--- src/rtl/serial_frame_transmitter.sv ---
// serial_frame_transmitter
// Builds one frame per request (SYNC pattern, CNT_W-bit length N, N payload bits)
// and shifts it out on serOut, one bit per clkEn period. All outputs registered.
module serial_frame_transmitter #(
    parameter int                  SYNC_LEN     = 4,
    parameter logic [SYNC_LEN-1:0] SYNC_PATTERN = 4'b1101,
    parameter int                  CNT_W        = 4,
    parameter int                  DATA_W       = 16
) (
    input  logic              clk,
    input  logic              rst,
    input  logic              clkEn,
    input  logic              start,
    input  logic [CNT_W-1:0]  countIn,
    input  logic [DATA_W-1:0] dataIn,
    output logic              serOut,
    output logic              busy,
    output logic              done
);

    localparam int MAXB  = (SYNC_LEN > DATA_W) ? SYNC_LEN : DATA_W;
    localparam int IDX_W = $clog2(MAXB + 1);

    typedef enum logic [1:0] {
        S_IDLE,
        S_SYNC,
        S_LEN,
        S_DATA
    } state_t;

    state_t              r_state;
    logic [IDX_W-1:0]    r_idx;
    logic [SYNC_LEN-1:0] r_syncSh;
    logic [CNT_W-1:0]    r_count;
    logic [CNT_W-1:0]    r_lenSh;
    logic [DATA_W-1:0]   r_dataSh;
    logic                r_serOut;
    logic                r_busy;
    logic                r_done;

    // Frame sequencer: each shift register holds the bits still to be sent after
    // the one currently on serOut, so every transition loads the next bit directly.
    always_ff @(posedge clk or posedge rst) begin
        if (rst) begin
            r_state  <= S_IDLE;
            r_idx    <= '0;
            r_syncSh <= '0;
            r_count  <= '0;
            r_lenSh  <= '0;
            r_dataSh <= '0;
            r_serOut <= 1'b0;
            r_busy   <= 1'b0;
            r_done   <= 1'b0;
        end else begin
            r_done <= 1'b0;
            case (r_state)
                S_IDLE: begin
                    if (start) begin
                        r_count  <= countIn;
                        r_dataSh <= dataIn;
                        r_syncSh <= SYNC_PATTERN << 1;
                        r_serOut <= SYNC_PATTERN[SYNC_LEN-1];
                        r_busy   <= 1'b1;
                        r_idx    <= '0;
                        r_state  <= S_SYNC;
                    end
                end
                S_SYNC: begin
                    if (clkEn) begin
                        if (r_idx == IDX_W'(SYNC_LEN - 1)) begin
                            r_state  <= S_LEN;
                            r_idx    <= '0;
                            r_serOut <= r_count[CNT_W-1];
                            r_lenSh  <= r_count << 1;
                        end else begin
                            r_idx    <= r_idx + IDX_W'(1);
                            r_serOut <= r_syncSh[SYNC_LEN-1];
                            r_syncSh <= r_syncSh << 1;
                        end
                    end
                end
                S_LEN: begin
                    if (clkEn) begin
                        if (r_idx == IDX_W'(CNT_W - 1)) begin
                            r_idx <= '0;
                            if (r_count == '0) begin
                                r_serOut <= 1'b0;
                                r_busy   <= 1'b0;
                                r_done   <= 1'b1;
                                r_state  <= S_IDLE;
                            end else begin
                                r_state  <= S_DATA;
                                r_serOut <= r_dataSh[0];
                                r_dataSh <= r_dataSh >> 1;
                            end
                        end else begin
                            r_idx    <= r_idx + IDX_W'(1);
                            r_serOut <= r_lenSh[CNT_W-1];
                            r_lenSh  <= r_lenSh << 1;
                        end
                    end
                end
                S_DATA: begin
                    if (clkEn) begin
                        if (r_idx == IDX_W'(r_count - 1'b1)) begin
                            r_idx    <= '0;
                            r_serOut <= 1'b0;
                            r_busy   <= 1'b0;
                            r_done   <= 1'b1;
                            r_state  <= S_IDLE;
                        end else begin
                            r_idx    <= r_idx + IDX_W'(1);
                            r_serOut <= r_dataSh[0];
                            r_dataSh <= r_dataSh >> 1;
                        end
                    end
                end
                default: r_state <= S_IDLE;
            endcase
        end
    end

    assign serOut = r_serOut;
    assign busy   = r_busy;
    assign done   = r_done;

endmodule

--- config.mk ---
export PLATFORM = asap7
export DESIGN_NAME = serial_frame_transmitter
export DESIGN_NICKNAME = d
export VERILOG_FILES = /design/src/rtl/serial_frame_transmitter.sv
export SDC_FILE = /design/constraint.sdc
export NUM_CORES = 1
export LEC_CHECK = 0
export CAP_MARGIN = 20
export CORE_ASPECT_RATIO = 0.7
export CORE_MARGIN = 1.2
export CORE_UTILIZATION = 57
export CORNER = WC
export CTS_BUF_LIST = BUFx16f_ASAP7_75t_R
export CTS_CLUSTER_DIAMETER = 8
export DETAILED_ROUTE_END_ITERATION = 12
export DONT_BUFFER_PORTS = 1
export GPL_ROUTABILITY_DRIVEN = 0
export PLACE_DENSITY = 0.83
export SKIP_CTS_REPAIR_TIMING = 1
export SYNTH_ARGS = -nofsm -noshare
export SYNTH_HDL_FRONTEND = slang
export SYNTH_SLANG_ARGS = --single-unit
--- constraint.sdc ---
# times in ps, capacitances in fF
create_clock -name clk -period 380 [get_ports clk]
set_input_delay 19 -clock clk [delete_from_list [all_inputs] [get_ports clk]]
set_output_delay 19 -clock clk [all_outputs]
set_load 5 [all_outputs]
==> results.yml <==
placement:
  post-place-ws_ps: -52.5
  io_buffers: 0
  dp.final_hpwl_um: 586
run_status:
  failed_checks: "negative hold slack, negative setup slack"
  run_status: "finished with violations"
grt:
  grt_max_degree: 37
  grt_overflow: 0
  grt.total_usage_pct: 8.68
  grt_pass1_vias: 2787
  grt_pass1_wl_um: 1310
floorplan:
  rows: 25
  chipWidth_um: 12.4
  die_h_um: 9.37
  ios: 27
  initial_utilization_pct: 59.3
  core-area_sq_um: 66.7
  die-area_sq_um: 116
finish:
  final_cell_mix: "AND3x1 (46), BUFx2 (44), DFFASRHQNx1 (36), TIEHIx1 (36), INVx1 (32)"
  final_core_util_pct: 73.0
  fillers: 302
  n_antenna_cell: 0
  final_common_cell: "AND3x1"
  syn2layout_area_growth_pct: 23.2
  drive_gt1_share_pct: 33.9
  num-nets-final: 415
timing:
  slew_headroom_pct: 21.1
  post-route-period-util_pct: 115
  worstMarginPinSlew_ps: 253
  rsz0062_at_grt: "yes"
  finalCriticalPeriod_ps: 436
  setup_ws_ps: -55.8
  hold-worst-slack_ps: -1.32
  setup_viol_count_final: 31
  final-hold-violation-count: 2
  finalMaxSlewViolations: 0
  skew_ps: 4.47
  fmax_mhz: 2290
power:
  power_frac_clock_pct: 13.5
  p_int_mw: 0.494
  p_per_area_nw_per_um2: 17000
  peakVddDrop_v: 0.00649
  p_leak_nw: 488
  p_seq_share_pct: 23.8
  swShare_pct: 40.2
  p_sw_mw: 0.332
  pwr-share-comb_pct: 62.7
clocking:
  clockBufferDepth: 2
  root_buffer: "BUFx16f"
  cts_sinks: 36
  cts.htree.levels: 2
  path_clk_slew_ps: 17
  cts_tree: "built"
  clk_latency_ps: 57
  numCtsBuffers: 5
min_path:
  hold_start: "countIn[0]"
  min_to: "r_count[0]"
  hold_class: "in -> reg"
  hold_depth: 2
setup_path:
  path_delay_family: "compound AO/OA/AOI/OAI gates"
  worstSetupEndpointType: "flop"
  critPathBufInv: 1
  r2r_setup_slack_ps: -56
  cpPeakStageDelay_ps: 104
  rr_worst_depth: 7
  r2r_start: "r_idx[2]"
  worstPathCellList: "XNOR2x1 > AND5x1 > AO21x1 > OAI22x1 > BUFx6f > AO221x1 > NOR2x1"
  reg2reg_to: "r_dataSh[10]"
  arrival_ps: 458
  start_kind: "flop"
  path_max_fanout: 22
  critical_path_required_ps: 402
  critPathSlowestCell: "DFFASRHQNx1"
  path_class: "reg -> reg"
route:
  drt_iter0_markers: 110
  wl_m3_um: 426
  wl_m2_um: 326
  antenna_left: 0
  wl_m4_um: 87
  drc: 0
  wl_per_cell_um: 1.95
  routed_via_density: 7.28
  first_pass_iters: 3
  vias: 3216
  postRouteWirelength_um: 864
synthesis:
  avgSynthCellArea_sq_um: 0.131
  synth_cells: 302
  yosys_warnings: 1
  synth_area_sq_um: 39.5
  synth-main-ff-cell: "DFFASRHQNx1"
  ys_types: 34
  synth_seq_cells: 36
  async_flop_share_pct: 100
  synth_seq_area_share_pct: 34.5
run:
  drv_cap: 0
## synthesized netlist by cell type (all sizes together), types with 4 or more instances
cell type,count,area (sq um)
XNOR2,4,0.671
NAND2,28,2.57
NOR2,20,1.75
AO221,16,2.33
AO21,8,0.714
OR2,4,0.350
AND3,48,4.20
BUF,22,1.85
AND2,10,0.933
OR3,4,0.350
OA21,25,2.55
INV,35,1.55
DFFASRHQN,36,13.6
AOI211,17,2.97
## state kept, by name, indices dropped and copies added (netlist names), 2 cells and up
name,count
r_dataSh,16
r_idx,5
r_state,2
r_syncSh,3
r_count,4
r_lenSh,3
## cells by family after synthesis
logic type      count (synthesis)  share of synthesized area [%]
flops                          36                           34.5
simple gates                  124                           28.7
buf+inv                        57                           8.59
xor+xnor                        4                           1.70
compound gates                 80                           26.4
other cells                     1                          0.111
## how the worst max path moves through the flow
stage,start,to,slack [ps],cells after the start
floorplan,r_idx[2],r_dataSh[0],-55,7
CTS,r_idx[2],serOut,-56,7
global placement,r_idx[2],serOut,-48,7
finish,r_idx[2],r_dataSh[10],-56,7
detailed placement,r_idx[2],serOut,-52,7
global route,r_count[2],r_dataSh[10],-65,7
## metal layers
layer	up-vias	part of all wire, %	GRT usage (%)
M1	1196	-	-
M2	1747	38	21.4
M3	250	49	16.9
M4	23	10	2.13
M5	0	2.8	1.63
M6	0	0	0
M7	-	0	0
## power groups by stage
stage	clock network (mW)	registers, mW	logic (mW)
finish	0.112	0.197	0.518
global route	0.114	0.200	0.541
CTS	0.111	0.197	0.489
detailed placement	0	0.198	0.485
global placement	0	0.197	0.477
floorplan	0	0.193	0.401
## worst register-to-register path, delay by kind of cell, from the launching register on
| family | cells | stage delay [ps] |
|---|---|---|
| AO/OA/AOI/OAI | 3 | 121 |
| flip-flops | 1 | 104 |
| XOR/XNOR | 1 | 47 |
| AND/OR/NAND/NOR | 2 | 86 |
| buffers and inverters | 1 | 45 |
## stage by stage
stage               cells  area [sq um]  setup TNS, ps  power (mW)
detailed placement    420          45.3          -1194       0.683
global route          442          48.7          -1425       0.855
CTS                   428          47.1          -1251       0.797
global placement      420          45.3          -1066       0.674
finish                442          48.7          -1139       0.827
floorplan             337          41.2          -1099       0.595
## area by class of cell
| class | instances | area (sq um) | area share, % |
|---|---|---|---|
| Timing Repair Buffer | 69 | 5.92 | 12.1 |
| Tie cell | 36 | 1.57 | 3.23 |
| Clock buffer | 5 | 1.60 | 3.29 |
| Sequential cell | 36 | 13.6 | 28.0 |
| Multi-Input combinational cell | 208 | 22.8 | 46.7 |
| Clock inverter | 3 | 0.175 | 0.359 |
| Inverter | 35 | 1.57 | 3.23 |
| Tap cell | 50 | 1.46 | 2.99 |
No activity file was read; power rests on OpenSTA's default activity.
